Note: the PDK is modified. The flow below ran on IHP SG13G2 with a modified .lib file, in which the cells' delays, pin capacitances and power were randomly rescaled. The results are therefore not those of the original IHP SG13G2. The other PDK files (.lef, .gds, wire RC) are unchanged.

===== src/rtl/pong_score_counter_if.sv =====
// Game-logic side of the pong score keeper: point levels and clear in,
// BCD digits and game status out.
interface pong_score_counter_if;
  logic       i_P1_Point;
  logic       i_P2_Point;
  logic       i_Clear;
  logic [3:0] o_P1_Tens;
  logic [3:0] o_P1_Ones;
  logic [3:0] o_P2_Tens;
  logic [3:0] o_P2_Ones;
  logic       o_Score_Strobe;
  logic       o_Game_Over;
  logic       o_Winner;

  modport master (
    output i_P1_Point, i_P2_Point, i_Clear,
    input  o_P1_Tens, o_P1_Ones, o_P2_Tens, o_P2_Ones,
    input  o_Score_Strobe, o_Game_Over, o_Winner
  );

  modport slave (
    input  i_P1_Point, i_P2_Point, i_Clear,
    output o_P1_Tens, o_P1_Ones, o_P2_Tens, o_P2_Ones,
    output o_Score_Strobe, o_Game_Over, o_Winner
  );
endinterface


===== src/rtl/pong_score_counter.sv =====
// Two-player BCD score keeper: counts rising edges of the point levels,
// detects the winning score and latches game over until clear or reset.
module pong_score_counter #(
  parameter int WIN_SCORE = 11
) (
  input logic             i_Clk,
  input logic             i_Rst_n,
  pong_score_counter_if.slave bus
);

  generate
    if (WIN_SCORE < 1 || WIN_SCORE > 99) begin : g_bad_win_score
      $error("pong_score_counter: WIN_SCORE must be in 1..99");
    end
  endgenerate

  localparam logic [7:0] WIN_BCD = {4'(WIN_SCORE / 10), 4'(WIN_SCORE % 10)};

  typedef enum logic {
    PLAY      = 1'b0,
    GAME_OVER = 1'b1
  } state_e;

  state_e     state_q, state_d;
  logic       p1_prev_q, p1_prev_d;
  logic       p2_prev_q, p2_prev_d;
  logic       p1_seen_low_q, p1_seen_low_d;
  logic       p2_seen_low_q, p2_seen_low_d;
  logic [7:0] p1_score_q, p1_score_d;
  logic [7:0] p2_score_q, p2_score_d;
  logic       strobe_q, strobe_d;
  logic       winner_q, winner_d;

  logic       p1_event, p2_event;
  logic [7:0] p1_inc, p2_inc;
  logic       p1_win, p2_win;

  // Scores stay at or below WIN_SCORE, so the tens digit never carries past 9.
  function automatic logic [7:0] bcd_inc(input logic [7:0] v);
    logic [7:0] r;
    if (v[3:0] == 4'd9) r = {4'(v[7:4] + 4'd1), 4'd0};
    else                r = {v[7:4], 4'(v[3:0] + 4'd1)};
    return r;
  endfunction

  // A level held high through reset must be seen low before it can score.
  always_comb begin
    p1_event      = bus.i_P1_Point & ~p1_prev_q & p1_seen_low_q;
    p2_event      = bus.i_P2_Point & ~p2_prev_q & p2_seen_low_q;
    p1_prev_d     = bus.i_P1_Point;
    p2_prev_d     = bus.i_P2_Point;
    p1_seen_low_d = p1_seen_low_q | ~bus.i_P1_Point;
    p2_seen_low_d = p2_seen_low_q | ~bus.i_P2_Point;
    p1_inc        = bcd_inc(p1_score_q);
    p2_inc        = bcd_inc(p2_score_q);
    p1_win        = p1_event && (p1_inc == WIN_BCD);
    p2_win        = p2_event && (p2_inc == WIN_BCD);
  end

  always_ff @(posedge i_Clk) begin
    if (!i_Rst_n) state_q <= PLAY;
    else          state_q <= state_d;
  end

  always_comb begin
    state_d = state_q;
    if (bus.i_Clear)                              state_d = PLAY;
    else if (state_q == PLAY && (p1_win || p2_win)) state_d = GAME_OVER;
  end

  // Player 1 takes the win when both reach the winning score together.
  always_comb begin
    p1_score_d = p1_score_q;
    p2_score_d = p2_score_q;
    strobe_d   = 1'b0;
    winner_d   = winner_q;
    if (bus.i_Clear) begin
      p1_score_d = 8'd0;
      p2_score_d = 8'd0;
      winner_d   = 1'b0;
      strobe_d   = (p1_score_q != 8'd0) || (p2_score_q != 8'd0);
    end else if (state_q == PLAY) begin
      if (p1_event) p1_score_d = p1_inc;
      if (p2_event) p2_score_d = p2_inc;
      strobe_d = p1_event | p2_event;
      if (p1_win)      winner_d = 1'b0;
      else if (p2_win) winner_d = 1'b1;
    end
  end

  always_ff @(posedge i_Clk) begin
    if (!i_Rst_n) begin
      p1_prev_q     <= 1'b0;
      p2_prev_q     <= 1'b0;
      p1_seen_low_q <= 1'b0;
      p2_seen_low_q <= 1'b0;
      p1_score_q    <= 8'd0;
      p2_score_q    <= 8'd0;
      strobe_q      <= 1'b0;
      winner_q      <= 1'b0;
    end else begin
      p1_prev_q     <= p1_prev_d;
      p2_prev_q     <= p2_prev_d;
      p1_seen_low_q <= p1_seen_low_d;
      p2_seen_low_q <= p2_seen_low_d;
      p1_score_q    <= p1_score_d;
      p2_score_q    <= p2_score_d;
      strobe_q      <= strobe_d;
      winner_q      <= winner_d;
    end
  end

  always_comb begin
    bus.o_P1_Tens      = p1_score_q[7:4];
    bus.o_P1_Ones      = p1_score_q[3:0];
    bus.o_P2_Tens      = p2_score_q[7:4];
    bus.o_P2_Ones      = p2_score_q[3:0];
    bus.o_Score_Strobe = strobe_q;
    bus.o_Game_Over    = (state_q == GAME_OVER);
    bus.o_Winner       = winner_q;
  end

endmodule


===== src/flat_wrapper.sv =====
// flat-port wrapper written by rule: the top's interface ports become plain ports
module pong_score_counter_flat 
#(
  parameter int WIN_SCORE = 11
)
  (i_Clk, i_Rst_n, bus_i_P1_Point, bus_i_P2_Point, bus_i_Clear, bus_o_P1_Tens, bus_o_P1_Ones, bus_o_P2_Tens, bus_o_P2_Ones, bus_o_Score_Strobe, bus_o_Game_Over, bus_o_Winner);
  pong_score_counter_if bus_i ();
  input logic i_Clk;
  input logic i_Rst_n;
  input wire logic [$bits(bus_i.i_P1_Point)-1:0] bus_i_P1_Point;
  input wire logic [$bits(bus_i.i_P2_Point)-1:0] bus_i_P2_Point;
  input wire logic [$bits(bus_i.i_Clear)-1:0] bus_i_Clear;
  output wire logic [$bits(bus_i.o_P1_Tens)-1:0] bus_o_P1_Tens;
  output wire logic [$bits(bus_i.o_P1_Ones)-1:0] bus_o_P1_Ones;
  output wire logic [$bits(bus_i.o_P2_Tens)-1:0] bus_o_P2_Tens;
  output wire logic [$bits(bus_i.o_P2_Ones)-1:0] bus_o_P2_Ones;
  output wire logic [$bits(bus_i.o_Score_Strobe)-1:0] bus_o_Score_Strobe;
  output wire logic [$bits(bus_i.o_Game_Over)-1:0] bus_o_Game_Over;
  output wire logic [$bits(bus_i.o_Winner)-1:0] bus_o_Winner;
  assign bus_i.i_P1_Point = bus_i_P1_Point;
  assign bus_i.i_P2_Point = bus_i_P2_Point;
  assign bus_i.i_Clear = bus_i_Clear;
  assign bus_o_P1_Tens = bus_i.o_P1_Tens;
  assign bus_o_P1_Ones = bus_i.o_P1_Ones;
  assign bus_o_P2_Tens = bus_i.o_P2_Tens;
  assign bus_o_P2_Ones = bus_i.o_P2_Ones;
  assign bus_o_Score_Strobe = bus_i.o_Score_Strobe;
  assign bus_o_Game_Over = bus_i.o_Game_Over;
  assign bus_o_Winner = bus_i.o_Winner;
  pong_score_counter #(.WIN_SCORE(WIN_SCORE)) u_core (.i_Clk(i_Clk), .i_Rst_n(i_Rst_n), .bus(bus_i));
endmodule

===== config.mk =====
export PLATFORM = ihp-sg13g2
export DESIGN_NAME = pong_score_counter_flat
export DESIGN_NICKNAME = d
export VERILOG_FILES = /design/src/rtl/pong_score_counter_if.sv /design/src/rtl/pong_score_counter.sv /design/src/flat_wrapper.sv
export SDC_FILE = /design/constraint.sdc
export NUM_CORES = 1
export LEC_CHECK = 0
export BUFFER_PORTS_ARGS = -buffer_cell sg13g2_buf_2
export CAP_MARGIN = 5
export CORE_MARGIN = 35
export CORE_UTILIZATION = 40
export DETAILED_ROUTE_END_ITERATION = 10
export HOLD_SLACK_MARGIN = 0.08
export LIB_FILES = /design/modified/sg13g2_stdcell_typ_1p20V_25C.lib
export MAX_ROUTING_LAYER = Metal4
export SKIP_CTS_REPAIR_TIMING = 1
export SYNTH_ARGS = -nofsm -noshare
export SYNTH_HDL_FRONTEND = slang
export SYNTH_SLANG_ARGS = --single-unit

===== constraint.sdc =====
create_clock -name i_Clk -period 2.15 [get_ports i_Clk]
set_clock_uncertainty 0.05 [all_clocks]
set_input_delay 0.43 -clock i_Clk [delete_from_list [all_inputs] [get_ports i_Clk]]
set_output_delay 0.43 -clock i_Clk [all_outputs]
set_load 0.05 [all_outputs]

===== ihp-sg13g2_excerpts/config.mk =====
# From ihp-sg13g2/config.mk (excerpt)
# A value set with ?= is a default, which the design's own settings replace.
export DONT_USE_CELLS += \
sg13g2_lgcp_1 \
sg13g2_sighold \
sg13g2_slgcp_1 \
sg13g2_dfrbp_2
export CORE_MARGIN ?= 17.5
export PLACE_DENSITY ?= 0.65
export MIN_ROUTING_LAYER    ?= Metal2
export MAX_ROUTING_LAYER    ?= Metal5

===== ihp-sg13g2_excerpts/tech.lef =====
# From ihp-sg13g2/lef/sg13g2_tech.lef (excerpt)
LAYER Metal2
  TYPE ROUTING ;
  DIRECTION VERTICAL ;
  PITCH 0.48 ;
  WIDTH 0.20 ;
END Metal2
LAYER Metal3
  TYPE ROUTING ;
  DIRECTION HORIZONTAL ;
  PITCH 0.42 ;
  WIDTH 0.20 ;
END Metal3
LAYER Metal4
  TYPE ROUTING ;
  DIRECTION VERTICAL ;
  PITCH 0.48 ;
  WIDTH 0.20 ;
END Metal4
LAYER Metal5
  TYPE ROUTING ;
  DIRECTION HORIZONTAL ;
  PITCH 0.42 ;
  WIDTH 0.20 ;
END Metal5
# From ihp-sg13g2/lef/sg13g2_stdcell.lef (excerpt)
SITE CoreSite
  CLASS CORE ;
  SIZE 0.48 BY 3.78 ;
END CoreSite

===== ihp-sg13g2_excerpts/setRC.tcl =====
# From ihp-sg13g2/setRC.tcl (excerpt)
# kohm/um and pF/um, for estimates until the routed wires are extracted.
set_layer_rc -layer Metal2 -resistance 2.53519E-03 -capacitance 1.69121E-04
set_layer_rc -layer Metal3 -resistance 1.54329E-03 -capacitance 1.82832E-04
set_layer_rc -layer Metal4 -resistance 6.31424E-04 -capacitance 1.66454E-04
set_layer_rc -layer Metal5 -resistance 6.84051E-04 -capacitance 8.57431E-05
set_wire_rc -signal -resistance 2.07259E-03 -capacitance 1.73072E-04
set_wire_rc -clock -resistance 2.48603E-03 -capacitance 1.44812E-04

===== ihp-sg13g2_excerpts/modified/cells.lib =====
/* Modified .lib (not the original IHP SG13G2 values) */
/* An excerpt, not the whole library; the values are the modified ones that the flow read. Cells:
   for some kinds of gate, the type with the most instances after synthesis of run 1. It also covers
   part of the worst setup path after layout of run 1. Some of that path's arcs have their delay
   table, with only the index points near the path's slews and loads. Where several tables fit an
   arc's edges, the slowest sets its delay; tables that set no delay on this path are left out.
   Further tables are examples, with their first few index points only. Other cells, attributes and
   tables are omitted. */
/* /design/modified/sg13g2_stdcell_typ_1p20V_25C.lib (modified) */
library (sg13g2_stdcell_typ_1p20V_25C) {
  delay_model : table_lookup;
  capacitive_load_unit (1,pf);
  leakage_power_unit : "1pW";
  time_unit : "1ns";
  voltage_unit : "1V";
  nom_voltage : 1.2;
  power_lut_template (POWER_7x7ds1) {
    variable_1 : input_transition_time;
    variable_2 : total_output_net_capacitance;
  }
  lu_table_template (TIMING_DELAY_7x7ds1) {
    variable_1 : input_net_transition;
    variable_2 : total_output_net_capacitance;
  }
  power_lut_template (passive_POWER_7x1ds1) {
    variable_1 : input_transition_time;
  }
  cell (sg13g2_a21oi_1) {
    area : 9.072;
    cell_leakage_power : 91.5816;
    pin (Y) {
      direction : "output";
      function : "!((A1*A2)+B1)";
      timing () {
        related_pin : "A1";
        timing_sense : negative_unate;
        timing_type : combinational;
        cell_rise (TIMING_DELAY_7x7ds1) {
          index_1 ("0.0186, 0.0966");
          index_2 ("0.001, 0.0234, 0.039");
          values ( \
            "0.0389355, 0.148323, 0.223051", \
            "0.0602977, 0.175264, 0.250344" \
          );
        }
      }
    }
    pin (A1) {
      direction : "input";
      capacitance : 0.00244128;
    }
    pin (A2) {
      direction : "input";
      capacitance : 0.00247009;
    }
    pin (B1) {
      direction : "input";
      capacitance : 0.00233141;
    }
  }
  cell (sg13g2_and2_1) {
    area : 9.072;
    cell_leakage_power : 169.26;
    pin (X) {
      direction : "output";
      function : "(A*B)";
      timing () {
        related_pin : "A";
        timing_sense : positive_unate;
        timing_type : combinational;
        cell_rise (TIMING_DELAY_7x7ds1) {
          index_1 ("0.0186, 0.0966");
          index_2 ("0.001, 0.0234, 0.039");
          values ( \
            "0.0689494, 0.140485, 0.185936", \
            "0.102427, 0.174975, 0.220347" \
          );
        }
      }
    }
    pin (A) {
      direction : "input";
      capacitance : 0.00312735;
    }
    pin (B) {
      direction : "input";
      capacitance : 0.00311943;
    }
  }
  cell (sg13g2_buf_1) {
    area : 7.2576;
    cell_leakage_power : 87.1504;
    pin (X) {
      direction : "output";
      function : "A";
    }
    pin (A) {
      direction : "input";
      capacitance : 0.00248973;
    }
  }
  cell (sg13g2_buf_2) {
    area : 9.072;
    pin (X) {
      direction : "output";
      function : "A";
      timing () {
        related_pin : "A";
        timing_sense : positive_unate;
        timing_type : combinational;
        cell_rise (TIMING_DELAY_7x7ds1) {
          index_1 ("0.0186, 0.0966");
          index_2 ("0.001, 0.0468, 0.078");
          values ( \
            "0.0403692, 0.0908654, 0.122376", \
            "0.067326, 0.118601, 0.150077" \
          );
        }
      }
    }
    pin (A) {
      direction : "input";
      capacitance : 0.00288119;
    }
  }
  cell (sg13g2_dfrbpq_1) {
    area : 48.9888;
    cell_leakage_power : 648.355;
    pin (Q) {
      direction : "output";
      function : "IQ";
      timing () {
        related_pin : "CLK";
        timing_sense : non_unate;
        timing_type : rising_edge;
        cell_rise (TIMING_DELAY_7x7ds1) {
          index_1 ("0.0186, 0.0966, 0.174");
          index_2 ("0.001, 0.0234");
          values ( \
            "0.0984766, 0.13958", \
            "0.122146, 0.163612", \
            "0.138318, 0.179707" \
          );
        }
      }
    }
    pin (CLK) {
      direction : "input";
      capacitance : 0.0026035;
      internal_power () {
        rise_power (passive_POWER_7x1ds1) {
          index_1 ("0.0186, 0.0966, 0.174");
          values ( \
            "0.0113782, 0.0109803, 0.0110075" \
          );
        }
      }
    }
    pin (D) {
      direction : "input";
      capacitance : 0.00133444;
    }
    pin (RESET_B) {
      direction : "input";
      capacitance : 0.00478146;
    }
    ff (IQ,IQN) {
      clear : "RESET_B'";
      clocked_on : "CLK";
      next_state : "D";
    }
  }
  cell (sg13g2_inv_1) {
    area : 5.4432;
    cell_leakage_power : 71.8236;
    pin (Y) {
      direction : "output";
      function : "!(A)";
      timing () {
        related_pin : "A";
        timing_sense : negative_unate;
        timing_type : combinational;
        cell_rise (TIMING_DELAY_7x7ds1) {
          index_1 ("0.0186, 0.0966");
          index_2 ("0.001, 0.0234, 0.039");
          values ( \
            "0.0220042, 0.0908397, 0.137107", \
            "0.0426217, 0.136296, 0.184406" \
          );
        }
      }
    }
    pin (A) {
      direction : "input";
      capacitance : 0.00278143;
    }
  }
  cell (sg13g2_mux2_1) {
    area : 18.144;
    cell_leakage_power : 256.193;
    pin (X) {
      direction : "output";
      function : "(!S*A0)+(S*A1)";
      timing () {
        related_pin : "A0";
        timing_sense : positive_unate;
        timing_type : combinational;
        cell_rise (TIMING_DELAY_7x7ds1) {
          index_1 ("0.0186, 0.0966");
          index_2 ("0.001, 0.0234");
          values ( \
            "0.0839835, 0.159055", \
            "0.121735, 0.19716" \
          );
        }
      }
    }
    pin (A0) {
      direction : "input";
      capacitance : 0.00325324;
    }
    pin (A1) {
      direction : "input";
      capacitance : 0.00337499;
    }
    pin (S) {
      direction : "input";
      capacitance : 0.00590886;
    }
  }
  cell (sg13g2_nand2_1) {
    area : 7.2576;
    cell_leakage_power : 67.4338;
    pin (Y) {
      direction : "output";
      function : "!(A*B)";
    }
    pin (A) {
      direction : "input";
      capacitance : 0.00354969;
    }
    pin (B) {
      direction : "input";
      capacitance : 0.00366309;
    }
  }
  cell (sg13g2_nand4_1) {
    area : 10.8864;
    pin (Y) {
      direction : "output";
      function : "!(A*B*C*D)";
      timing () {
        related_pin : "D";
        timing_sense : negative_unate;
        timing_type : combinational;
        cell_fall (TIMING_DELAY_7x7ds1) {
          index_1 ("0.174, 0.3294, 0.6408");
          index_2 ("0.001, 0.0234");
          values ( \
            "0.089815, 0.22254", \
            "0.108268, 0.251351", \
            "0.13322, 0.299888" \
          );
        }
      }
    }
    pin (A) {
      direction : "input";
      capacitance : 0.00353137;
    }
    pin (B) {
      direction : "input";
      capacitance : 0.00370272;
    }
    pin (C) {
      direction : "input";
      capacitance : 0.00372576;
    }
    pin (D) {
      direction : "input";
      capacitance : 0.00368919;
    }
  }
  cell (sg13g2_nor2_1) {
    area : 7.2576;
    cell_leakage_power : 63.8511;
    pin (Y) {
      direction : "output";
      function : "!(A+B)";
      internal_power () {
        related_pin : "B";
        rise_power (POWER_7x7ds1) {
          index_1 ("0.0186, 0.0966, 0.174");
          index_2 ("0.001, 0.0234, 0.039");
          values ( \
            "0.00201821, 0.00239569, 0.00239796", \
            "0.00194284, 0.00216684, 0.00219893", \
            "0.00208206, 0.00214686, 0.00216406" \
          );
        }
      }
    }
    pin (A) {
      direction : "input";
      capacitance : 0.00316231;
    }
    pin (B) {
      direction : "input";
      capacitance : 0.00303582;
    }
  }
  cell (sg13g2_nor2_2) {
    area : 10.8864;
    pin (Y) {
      direction : "output";
      function : "!(A+B)";
      timing () {
        related_pin : "B";
        timing_sense : negative_unate;
        timing_type : combinational;
        cell_rise (TIMING_DELAY_7x7ds1) {
          index_1 ("0.0186, 0.0966");
          index_2 ("0.001, 0.0234");
          values ( \
            "0.0363413, 0.116201", \
            "0.0603543, 0.155893" \
          );
        }
      }
    }
    pin (A) {
      direction : "input";
      capacitance : 0.00603545;
    }
    pin (B) {
      direction : "input";
      capacitance : 0.00582849;
    }
  }
  cell (sg13g2_nor3_2) {
    area : 16.3296;
    pin (Y) {
      direction : "output";
      function : "!(A+B+C)";
      timing () {
        related_pin : "C";
        timing_sense : negative_unate;
        timing_type : combinational;
        cell_rise (TIMING_DELAY_7x7ds1) {
          index_1 ("0.0186, 0.0966, 0.174, 0.3294");
          index_2 ("0.001, 0.0468");
          values ( \
            "0.0541685, 0.296625", \
            "0.0813471, 0.330922", \
            "0.0980356, 0.366734", \
            "0.120964, 0.436185" \
          );
        }
      }
    }
    pin (A) {
      direction : "input";
      capacitance : 0.00599008;
    }
    pin (B) {
      direction : "input";
      capacitance : 0.00598187;
    }
    pin (C) {
      direction : "input";
      capacitance : 0.00579472;
    }
  }
  cell (sg13g2_o21ai_1) {
    area : 9.072;
    cell_leakage_power : 153.234;
    pin (Y) {
      direction : "output";
      function : "!((A1+A2)*B1)";
      timing () {
        related_pin : "A1";
        timing_sense : negative_unate;
        timing_type : combinational;
        cell_rise (TIMING_DELAY_7x7ds1) {
          index_1 ("0.0186, 0.0966");
          index_2 ("0.001, 0.0234, 0.039");
          values ( \
            "0.0447838, 0.14983, 0.221759", \
            "0.0638834, 0.171541, 0.24366" \
          );
        }
      }
    }
    pin (A1) {
      direction : "input";
      capacitance : 0.00273096;
    }
    pin (A2) {
      direction : "input";
      capacitance : 0.00270589;
    }
    pin (B1) {
      direction : "input";
      capacitance : 0.0025998;
    }
  }
  cell (sg13g2_or3_1) {
    area : 12.7008;
    cell_leakage_power : 140.211;
    pin (X) {
      direction : "output";
      function : "(A+B+C)";
      timing () {
        related_pin : "A";
        timing_sense : positive_unate;
        timing_type : combinational;
        cell_rise (TIMING_DELAY_7x7ds1) {
          index_1 ("0.0186, 0.0966");
          index_2 ("0.001, 0.0234, 0.039");
          values ( \
            "0.0658475, 0.134841, 0.179425", \
            "0.107551, 0.176947, 0.22149" \
          );
        }
      }
    }
    pin (A) {
      direction : "input";
      capacitance : 0.00267206;
    }
    pin (B) {
      direction : "input";
      capacitance : 0.00260346;
    }
    pin (C) {
      direction : "input";
      capacitance : 0.00247517;
    }
  }
  cell (sg13g2_tiehi) {
    area : 7.2576;
    cell_leakage_power : 87.0991;
    pin (L_HI) {
      direction : "output";
      function : "1";
    }
  }
  cell (sg13g2_xnor2_1) {
    area : 14.5152;
    cell_leakage_power : 227.877;
    pin (Y) {
      direction : "output";
      function : "!(A^B)";
      internal_power () {
        related_pin : "B";
        rise_power (POWER_7x7ds1) {
          index_1 ("0.0186, 0.0966");
          index_2 ("0.001, 0.0234");
          values ( \
            "0.00898877, 0.00895141", \
            "0.00860774, 0.00878589" \
          );
        }
      }
    }
    pin (A) {
      direction : "input";
      capacitance : 0.00680237;
    }
    pin (B) {
      direction : "input";
      capacitance : 0.00615686;
    }
  }
  cell (sg13g2_xor2_1) {
    area : 14.5152;
    pin (X) {
      direction : "output";
      function : "(A^B)";
      timing () {
        related_pin : "B";
        timing_sense : positive_unate;
        timing_type : combinational;
        when : "!A";
        cell_fall (TIMING_DELAY_7x7ds1) {
          index_1 ("0.0186, 0.0966");
          index_2 ("0.001, 0.0234");
          values ( \
            "0.0599137, 0.104988", \
            "0.0830117, 0.129155" \
          );
        }
      }
    }
    pin (A) {
      direction : "input";
      capacitance : 0.00695178;
    }
    pin (B) {
      direction : "input";
      capacitance : 0.00621409;
    }
  }
}

# results with the modified .lib
Cells and area after synthesis of run 1, for the excerpt's cell types.
Cells by type: dfrbpq_1 (count 23, area of all instances 1126.7 um^2); nor2_1 (count 19, area of all instances 137.9 um^2); nand2_1 (count 9, area of all instances 65.3 um^2); xnor2_1 (count 8, area of all instances 116.1 um^2); and2_1 (count 8, area of all instances 72.6 um^2); inv_1 (count 8, area of all instances 43.5 um^2); nand4_1 (count 5, area of all instances 54.4 um^2); a21oi_1 (count 5, area of all instances 45.4 um^2); xor2_1 (count 4, area of all instances 58.1 um^2); nor2_2 (count 3, area of all instances 32.7 um^2); o21ai_1 (count 3, area of all instances 27.2 um^2); nor3_2 (count 2, area of all instances 32.7 um^2); buf_1 (count 2, area of all instances 14.5 um^2); mux2_1 (count 1, area of all instances 18.1 um^2); or3_1 (count 1, area of all instances 12.7 um^2); tiehi (count 1, area of all instances 7.3 um^2); types not in the excerpt (9) (count 27, area of all instances 272.1 um^2); total (count 129, area of all instances 2137.3 um^2).

Worst setup path after layout of run 1, arc by arc. Loads are pin plus wire capacitance. Wire resistance can move a delay away from a plain table lookup.

Kind: in2reg. Arrival at the input port: 0.4300 ns.

Arcs: buf_2 (arc A to X, edges rise to rise, wire delay to the input 0.0001 ns, input slew 0.0001 ns, fanout 3, load 0.0137 pF, arc delay 0.0479 ns, arrival at the output 0.4780 ns); nand3b_1 (arc B to Y, edges rise to fall, wire delay to the input 0.0001 ns, input slew 0.0271 ns, fanout 4, load 0.0184 pF, arc delay 0.1172 ns, arrival at the output 0.5953 ns); nor3_2 (arc C to Y, edges fall to rise, wire delay to the input 0.0001 ns, input slew 0.1218 ns, fanout 8, load 0.0382 pF, arc delay 0.2938 ns, arrival at the output 0.8892 ns); nand4_1 (arc D to Y, edges rise to fall, wire delay to the input 0.0010 ns, input slew 0.3168 ns, fanout 1, load 0.0069 pF, arc delay 0.1443 ns, arrival at the output 1.0344 ns); xor2_1 (arc B to X, edges fall to fall, wire delay to the input 0.0000 ns, input slew 0.0897 ns, fanout 1, load 0.0067 pF, arc delay 0.0927 ns, arrival at the output 1.1271 ns); nor2_2 (arc B to Y, edges fall to rise, wire delay to the input 0.0000 ns, input slew 0.0502 ns, fanout 1, load 0.0027 pF, arc delay 0.0528 ns, arrival at the output 1.1799 ns).

Arrival: 1.1800 ns. Data required time: 2.1599 ns. Slack: 0.9799 ns.

# results with the modified .lib
==> impl_metrics.tcl, run 1 <==
set metrics [dict create \
    synthCells 129 \
    hp-class "flop to flop" \
    layout_min_cycle_time_ns 1.170 \
    synth_ff_type "dfrbpq_1" \
    synth_warnings 1 \
    taps 0 \
    synth_seq_cells 23 \
    core_area_um2 4964 \
    gp_congestion 0.6067 \
    cts_max_path_buffers 2 \
    ant_nets 0 \
    fin_cells 182 \
    dp_cells 176 \
    synthToLayoutAreaGrowth_pct 21.56 \
    dr_wl_metal4_um 46 \
    vias 950 \
    p_seq_frac 0.729 \
    cp_max_fo 8 \
    synth_top_cell_by_area "dfrbpq_1" \
    dr.pass1.iters 4 \
    io_pins 24 \
    yosysSeqAreaShare 0.5272 \
    rr_endpoint "u_core.bus.o_Winner$_SDFFE_PP0P_" \
    power_density_nw_per_um2 320.0 \
    antenna_found_initial 0 \
    r2r_cells 5 \
    cap_viol_max_count 0 \
    portBuffers 23 \
    critPathMaxStageDelay_ns 0.29 \
    finalMaxSlewViolations 0 \
    dieArea_um2 20480 \
    multi_input_area_um2 945.3 \
    worstMarginPinSlew_ns 0.3168 \
    intPower_uw 720.7 \
    status "completed" \
    wl_per_cell_um 22.18 \
    cp-startpoint "bus_i_P2_Point" \
    power_leakage_nw 220.8 \
    placement_rows 18 \
    wl_metal3_um 1675 \
    clock-sinks 23 \
    clkTransAtPathRegs_ns 0.03 \
    crit_slowest_cell "nor3_2" \
    slew_headroom 0.8737 \
    grt_pass1_vias 986 \
    drc_errors 0 \
    r2r_slack_ns 1.17 \
    swShare 0.1330 \
    dp_hpwl_um 3316 \
    drv_fanout 0 \
    initial_core_util 0.4306 \
    dpl_worst_slack_ns 0.8528 \
    wl_um 4036 \
    die_x_um 143.1 \
    syn_area_um2 2137 \
    cp.arrival_ns 1.18 \
    cp-start-kind "input port" \
    rsz0062_at_grt "false" \
    synth.top_cell.area_share 0.5272 \
    finalSetupViolCount 0 \
    required_ns 2.16 \
    htree_levels 2 \
    grt_max_degree 9 \
    viasPerCell 5.220 \
    clkPwrFrac 0.235 \
    nFillCells 295 \
    cts_root_buf "buf_4" \
    cp-end-kind "flop" \
    cts_tree "built" \
    register_area_um2 1127 \
    grt_first_pass_wirelength_um 6235 \
    clk_latency_ns 0.14 \
    syn_area_per_cell_um2 16.57 \
    wl_metal2_um 2314 \
    max_freq_mhz 854.6 \
    timing.rr.start "u_core.p2_score_q[3]$_SDFFE_PP0P_" \
    die_h_um 143.1 \
    path_class "input port to flop" \
    drt_iter0_markers 57 \
    drive_gt1_frac 0.1813 \
    vdd_drop_max_v 0.002980 \
    p_switching_uw 110.6 \
    nets 188 \
    synth_area_leaders "dfrbpq_1, nor2_1, xnor2_1" \
    combPwrFrac 0.036 \
    crit_chain "buf_2 -> nand3b_1 -> nor3_2 -> nand4_1 -> xor2_1 -> nor2_2" \
    fin_ws_ns 0.9799 \
    ys_types 25 \
    period_share 0.5442 \
    overflow 0 \
    power_uw 831.5 \
    antenna_cells 0 \
    hold_violations 0 \
    grt_util_all_layers 0.03956 \
    numCtsBuffers 5 \
    setup_tns_ns 0 \
    worstSetupEndpoint "u_core.p2_score_q[6]$_SDFFE_PP0P_" \
]
state kept, by name, indices dropped and copies added (netlist names):
signal                     cells
u_core.p2_score_q              8
u_core.bus.o_Winner            1
u_core.bus.o_Game_Over         1
u_core.bus.o_Score_Strobe      1
u_core.p2_seen_low_q           1
u_core.p1_prev_q               1
u_core.p1_seen_low_q           1
u_core.p1_score_q              8
u_core.p2_prev_q               1
cell usage after synthesis, drive strengths merged, types with 2 or more instances:
cell,instances
xor2,4
xnor2,8
a21oi,5
nor4,3
dfrbpq,23
nand3b,3
nand3,2
o21ai,3
nor2b,3
nand2,9
nor3,10
inv,8
nand4,5
buf,2
and2,8
nor2,22
nand2b,5
area by class of cell:
cell class / instances / share of cell area
clock buffer: 5 / 0.02793
multi-input combinational: 95 / 0.3638
inverter: 8 / 0.01676
sequential: 23 / 0.4337
timing repair buffer: 27 / 0.09148
clock inverter: 1 / 0.002095
tie: 23 / 0.06425
logic make-up after synthesis:
family	synth area share
buf+inv	0.02717
simple gates	0.3005
mux	0.008489
other cells	0.003396
xor+xnor	0.08150
flops	0.5272
compound gates	0.05177
layout by cell type (no fill, tap or decap):
cell	n
nand4_1	5
and2_1	8
a221oi_1	1
xor2_1	4
inv_1	9
xnor2_1	8
or3_1	1
nor3_2	2
o21ai_1	3
nor3_1	8
nand2_1	9
buf_2	23
nor4_1	3
tiehi	23
buf_4	5
mux2_1	1
nor2b_1	3
nand3_1	2
a22oi_1	1
nand2b_1	5
dfrbpq_1	23
a21o_1	1
buf_1	4
nor2_2	3
nand3b_1	3
a21oi_1	5
nor2_1	19
worst min-delay path by stage:
stage | startpoint | endpoint | slack [ns] | depth (start not counted)
after CTS | u_core.bus.o_Winner$_SDFFE_PP0P_ | u_core.bus.o_Winner$_SDFFE_PP0P_ | 0.17 | 2
final | u_core.bus.o_Winner$_SDFFE_PP0P_ | u_core.bus.o_Winner$_SDFFE_PP0P_ | 0.16 | 2
after global routing | u_core.bus.o_Winner$_SDFFE_PP0P_ | u_core.bus.o_Winner$_SDFFE_PP0P_ | 0.19 | 2
after floorplan | u_core.p1_seen_low_q$_SDFF_PN0_ | u_core.p1_seen_low_q$_SDFF_PN0_ | 0.19 | 2
after global placement | u_core.bus.o_Winner$_SDFFE_PP0P_ | u_core.bus.o_Winner$_SDFFE_PP0P_ | 0.16 | 2
after detailed placement | u_core.bus.o_Winner$_SDFFE_PP0P_ | u_core.bus.o_Winner$_SDFFE_PP0P_ | 0.16 | 2
critical path: cells and delay by family:
| family | cells | cell delay, ns |
|---|---|---|
| and+or+nand+nor | 4 | 0.60 |
| xor gates and xnor gates | 1 | 0.09 |
| buffers and inverters | 1 | 0.05 |
through the flow:
stage / cell area, µm² / hold slack, ns / utilization
finish: 2598 / 0.1604 / 0.5234
global route: 2598 / 0.1896 / 0.5234
CTS: 2598 / 0.1668 / 0.5234
detailed placement: 2520 / 0.1608 / 0.5077
global placement: 2520 / 0.1603 / 0.5077
floorplan: 2297 / 0.1903 / -
power by group through the flow:
stage | Clock (mW) | Combinational (mW) | Sequential [mW]
floorplan | 0 | 0.0160 | 0.614
global placement | 0 | 0.0293 | 0.611
detailed placement | 0 | 0.0297 | 0.611
CTS | 0.203 | 0.0298 | 0.606
global route | 0.221 | 0.0338 | 0.605
finish | 0.195 | 0.0301 | 0.606
per-layer routing:
| layer | GRT usage | vias to the layer above | part of all wire |
|---|---|---|---|
| Metal1 | - | 531 | - |
| Metal2 | 0.07524 | 403 | 0.57 |
| Metal3 | 0.04261 | 16 | 0.42 |
| Metal4 | 0 | 0 | 0.011 |
| Metal5 | - | - | 0 |
No activity file was read; power rests on OpenSTA's default activity.
==> run 2, diff against run 1 <==
clock period = 1.1 ns   (was 2.15 ns; I/O delays follow)
# results with the modified .lib
==> run 2 against run 1 <==
  * Final area rose by 0.84%
  * Clock-buffer cell count unchanged
  * Sequential share of layout area shrank 0.36 points
  * Largest cell class unchanged
  * Combinational power rose by 97%
  * Setup slack got worse by 0.85 ns
  * Die area is the same
  * Hold slack got worse by 0.0036 ns
  * Sequential cell count unchanged
  * Non-clock buffer count up 3
==> impl_metrics.tcl, run 2 (synthesis gave the netlist of run 1 again) <==
set metrics [dict create \
    status "completed" \
    cp-start-kind "flop" \
    grt_util_all_layers 0.03881 \
    max_freq_mhz 1032 \
    power_mw 1.626 \
    dp_cells 179 \
    place_area_um2 2542 \
    rr_endpoint "u_core.p1_score_q[7]$_SDFFE_PP0P_" \
    finalSetupViolCount 0 \
    nFillCells 289 \
    cp.arrival_ns 0.98 \
    min_from "u_core.bus.o_Winner$_SDFFE_PP0P_" \
    grt_max_degree 9 \
    synthToLayoutAreaGrowth_pct 22.58 \
    dr_wl_metal4_um 26 \
    grt_first_pass_wirelength_um 6220 \
    cp_max_fo 7 \
    wl_um 4009 \
    hold_path_end "u_core.bus.o_Winner$_SDFFE_PP0P_" \
    power_density_nw_per_um2 620.5 \
    io_pins 24 \
    numCtsBuffers 5 \
    dr.pass1.iters 4 \
    die_h_um 143.1 \
    grt_pass1_vias 994 \
    drt_iter0_markers 48 \
    holdPathStages 2 \
    wl_metal2_um 2334 \
    ant_nets 0 \
    finalMaxSlewViolations 0 \
    clock-sinks 23 \
    drv_fanout 0 \
    r2r_cells 5 \
    initial_core_util 0.4306 \
    dieArea_um2 20480 \
    gp_congestion 0.6060 \
    path_class "flop to flop" \
    core_area_um2 4964 \
    drive_gt1_frac 0.1784 \
    power_leakage_nw 219.8 \
    rsz0062_at_grt "false" \
    hold_ws_ns 0.1568 \
    viasPerCell 5.076 \
    hp-class "flop to flop" \
    period_share 0.8809 \
    worstMarginPinSlew_ns 0.2459 \
    cap_viol_max_count 0 \
    overflow 0 \
    vdd_drop_max_v 0.004947 \
    wl_per_cell_um 21.67 \
    antenna_found_initial 0 \
    cts_tree "built" \
    portBuffers 23 \
    largest_registers "u_core.p1_score_q x8, u_core.p2_score_q x8" \
    wl_metal3_um 1648 \
    cts_root_buf "buf_4" \
    clkTransAtPathRegs_ns 0.03 \
    clk_latency_ns 0.13 \
    taps 0 \
    hold_violations 0 \
    slew_headroom 0.9019 \
    final_util 0.5278 \
    setup_tns_ns 0 \
    final_cell_mix "buf_2, dfrbpq_1, tiehi" \
    drc_errors 0 \
    required_ns 1.11 \
    vias 939 \
    dpl_worst_slack_ns 0.07381 \
    nets 191 \
    dp_hpwl_um 3261 \
    cp-end-kind "flop" \
    fin_ws_ns 0.1310 \
    cts_max_path_buffers 2 \
    antenna_cells 0 \
    placement_rows 18 \
    fin_cells 185 \
    die_x_um 143.1 \
    r2r_slack_ns 0.13 \
    layout_min_cycle_time_ns 0.9690 \
    timing.rr.start "u_core.p1_score_q[1]$_SDFFE_PP0P_" \
    fin_area_um2 2620 \
    htree_levels 2 \
    cp-startpoint "u_core.p1_score_q[1]$_SDFFE_PP0P_" \
]
## run 2: cell count changes in the layout (fill, tap and decap cells not counted), sizes merged
cell / before / now
buf: 32 / 35
## run 2: layer usage
metal	vias up	global-route usage	part of all wire
Metal5	-	-	0
Metal4	0	0	0.0065
Metal3	5	0.04314	0.41
Metal2	395	0.07213	0.58
Metal1	539	-	-
## run 2: how the worst max path moves through the flow
stage	slack, ns	endpoint
2_1_floorplan	0.16	u_core.bus.o_Winner$_SDFFE_PP0P_
3_3_place_gp	0.11	u_core.p1_score_q[5]$_SDFFE_PP0P_
3_5_place_dp	0.07	u_core.p1_score_q[5]$_SDFFE_PP0P_
4_1_cts	0.10	u_core.bus.o_Winner$_SDFFE_PP0P_
5_1_grt	0.04	u_core.bus.o_Winner$_SDFFE_PP0P_
6_report	0.13	u_core.p1_score_q[7]$_SDFFE_PP0P_
## run 2: layout make-up
type / count / area, µm² / share of cell area
clock buffer: 5 / 72.58 / 0.02770
clock inverter: 1 / 5.443 / 0.002078
inverter: 8 / 43.55 / 0.01662
multi-input combinational: 95 / 945.3 / 0.3608
sequential: 23 / 1127 / 0.4301
tie: 23 / 166.9 / 0.06371
timing repair buffer: 30 / 259.5 / 0.09903
## run 2: where the power goes
group | total, mW | switching, mW | internal (mW)
Clock | 0.382 | 0.174 | 0.209
Sequential | 1.18 | 0.00434 | 1.18
Combinational | 0.0592 | 0.0384 | 0.0208
Total | 1.63 | 0.216 | 1.41
## run 2: critical path: stages (launching register included)
cell,delay (ns)
dfrbpq_1,0.15
nor2_2,0.13
nand4_1,0.17
nor4_1,0.24
xnor2_1,0.11
nor2_1,0.05
==> run 3, diff against run 2 <==
ABC_AREA = 1   (was unset)
# results with the modified .lib
==> run 3 against run 2 <==
  * Total power grew 2.6%
  * Via count grew 13%
  * First-iteration DRC count grew 2.1%
  * Combinational power grew 51%
  * Core utilization grew 0.67 points
  * Register-to-register slack is essentially flat
  * Critical path depth grew 1
  * Fmax is essentially flat
  * Synthesized area grew 2.0%
  * Wire length grew 9.6%
  * Critical path type unchanged
  * Critical endpoint is now u_core.bus.o_Winner$_SDFFE_PP0P_
==> impl_metrics.tcl, run 3 <==
set metrics [dict create \
    cts_max_path_buffers 2 \
    clock-sinks 23 \
    crit_chain "nor2_1 -> nand4_1 -> xnor2_1 -> o21ai_1 -> nand2_1 -> a21oi_1" \
    synthCells 148 \
    cts_tree "built" \
    wl_per_cell_um 21.43 \
    synth_top_cell_by_area "dfrbpq_1" \
    overflow 0 \
    synthToLayoutAreaGrowth_pct 22.56 \
    io_pins 24 \
    status "completed" \
    drive_gt1_frac 0.1902 \
    placement_rows 18 \
    synth_area_leaders "dfrbpq_1, a21oi_1, nand2_1" \
    cp_max_fo 5 \
    dp_hpwl_um 3657 \
    p_switching_uw 243.6 \
    synth_comb_area_leader "simple AND/OR/NAND/NOR gates" \
    cp-start-kind "flop" \
    synth.most_common_cell "inv_1" \
    wl_metal2_um 2424 \
    layout_commonest_cell "inv_1" \
    synth_warnings 1 \
    drc_errors 0 \
    combPwrFrac 0.054 \
    synth_simple_gate_area_share 0.2323 \
    cp-end-kind "flop" \
    numCtsBuffers 5 \
    period_share 0.8804 \
    gp_congestion 0.6061 \
    required_ns 1.11 \
    worstMarginPinSlew_ns 0.2474 \
    cts_root_buf "buf_4" \
    portBuffers 23 \
    grt_util_all_layers 0.04177 \
    vias 1064 \
    wl_metal3_um 1856 \
    drt_iter0_markers 49 \
    vdd_drop_max_v 0.004812 \
    layout_min_cycle_time_ns 0.9684 \
    synth_compound_area_frac 0.1399 \
    p_seq_frac 0.716 \
    synth_mux_area_frac 0 \
    initial_core_util 0.4361 \
    viasPerCell 5.190 \
    synth_seq_cells 23 \
    grt_max_degree 8 \
    syn_area_per_cell_um2 14.72 \
    ys_types 22 \
    ant_nets 0 \
    dr.pass1.iters 4 \
    slew_headroom 0.9013 \
    setup_tns_ns 0 \
    critPathMaxStageDelay_ns 0.22 \
    synth_ff_type "dfrbpq_1" \
    synth-xor-area-share 0.03331 \
    dieArea_um2 20680 \
    die_h_um 143.8 \
    drv_fanout 0 \
    max_freq_mhz 1033 \
    clk_latency_ns 0.14 \
    htree_levels 2 \
    antenna_found_initial 0 \
    power_density_nw_per_um2 624.5 \
    synth.top_cell.area_share 0.5171 \
    clkTransAtPathRegs_ns 0.03 \
    synthTopCellsByCount "inv_1, dfrbpq_1, nand2_1" \
    path_class "flop to flop" \
    swShare 0.1461 \
    yosysSeqAreaShare 0.5171 \
    taps 0 \
    intPower_mw 1.424 \
    final_cell_mix "inv_1, buf_2, dfrbpq_1, tiehi, nand2_1" \
    antenna_cells 0 \
    largest_registers "u_core.p1_score_q x8, u_core.p2_score_q x8" \
    core_area_um2 4997 \
    cap_viol_max_count 0 \
    finalSetupViolCount 0 \
    dr_wl_metal4_um 112 \
    clkPwrFrac 0.230 \
    grt_pass1_vias 1047 \
    fin_cells 205 \
    crit_slowest_cell "nor2_1" \
    grt_first_pass_wirelength_um 6768 \
    nets 211 \
    syn_area_um2 2179 \
    cp.arrival_ns 0.97 \
    finalMaxSlewViolations 0 \
    hp-class "input port to flop" \
    nFillCells 309 \
    dp_cells 199 \
    wl_um 4393 \
    rsz0062_at_grt "false" \
    die_x_um 143.8 \
    power_leakage_nw 212.2 \
    hold_violations 0 \
]
## run 3: cell types whose count changed after synthesis, sizes merged, moves of 7 or more
cell | previous run | this run
and2 | 8 | 0
a21oi | 5 | 17
nor3 | 10 | 3
nand2 | 9 | 21
inv | 8 | 27
o21ai | 3 | 15
## run 3: power groups by stage
stage	logic, mW	clock network [mW]	registers [mW]
floorplan	0.0416	0	1.22
global placement	0.0875	0	1.20
detailed placement	0.0884	0	1.20
CTS	0.0890	0.395	1.19
global route	0.0993	0.426	1.19
finish	0.0894	0.384	1.19
## run 3: area by class of cell
type,count,area (µm²),share of cell area
timing repair buffer,30,261.3,0.09783
sequential,23,1127,0.4219
tie,23,166.9,0.06250
multi-input combinational,96,883.6,0.3308
inverter,27,154.2,0.05774
clock inverter,1,5.443,0.002038
clock buffer,5,72.58,0.02717
## run 3: worst paths after layout
| check | startpoint | end | slack (ns) | cells past startpoint |
|---|---|---|---|---|
| setup / recovery | u_core.p2_score_q[2]$_SDFFE_PP0P_ | u_core.bus.o_Winner$_SDFFE_PP0P_ | 0.13 | 6 |
| hold / removal | bus_i_P1_Point | u_core.p1_prev_q$_SDFF_PN0_ | 0.15 | 3 |
| setup reg to reg | u_core.p2_score_q[2]$_SDFFE_PP0P_ | u_core.bus.o_Winner$_SDFFE_PP0P_ | 0.13 | 6 |
| hold reg to reg | u_core.p1_score_q[2]$_SDFFE_PP0P_ | u_core.p1_score_q[2]$_SDFFE_PP0P_ | 0.15 | 1 |
## run 3: critical path: cells and delay by family, from the launching register on
kind             cells  cell delay, ns
AND/OR/NAND/NOR      3            0.44
AO/OA/AOI/OAI        2            0.15
flip-flops           1            0.14
XOR/XNOR             1            0.11
## run 3: logic make-up after synthesis
group | count (synthesis)
xor+xnor | 5
compound gates | 33
simple gates | 58
buf+inv | 28
flops | 23
other cells | 1
## run 3: layer usage
metal | global-route usage | vias up | part of all wire
Metal1 | - | 590 | -
Metal2 | 0.07509 | 450 | 0.55
Metal3 | 0.04844 | 24 | 0.42
Metal4 | 0 | 0 | 0.025
Metal5 | - | - | 0
## run 3: through the flow
stage / power (mW) / setup WS, ns / hold slack [ns] / cell area, µm² / util
global placement: 1.291 / 0.1563 / 0.1432 / 2593 / 0.5189
floorplan: 1.259 / 0.1919 / 0.1333 / 2339 / -
detailed placement: 1.293 / 0.1306 / 0.1508 / 2593 / 0.5189
CTS: 1.678 / 0.1331 / 0.1444 / 2671 / 0.5345
global route: 1.720 / 0.01208 / 0.1379 / 2671 / 0.5345
finish: 1.668 / 0.1316 / 0.1465 / 2671 / 0.5345
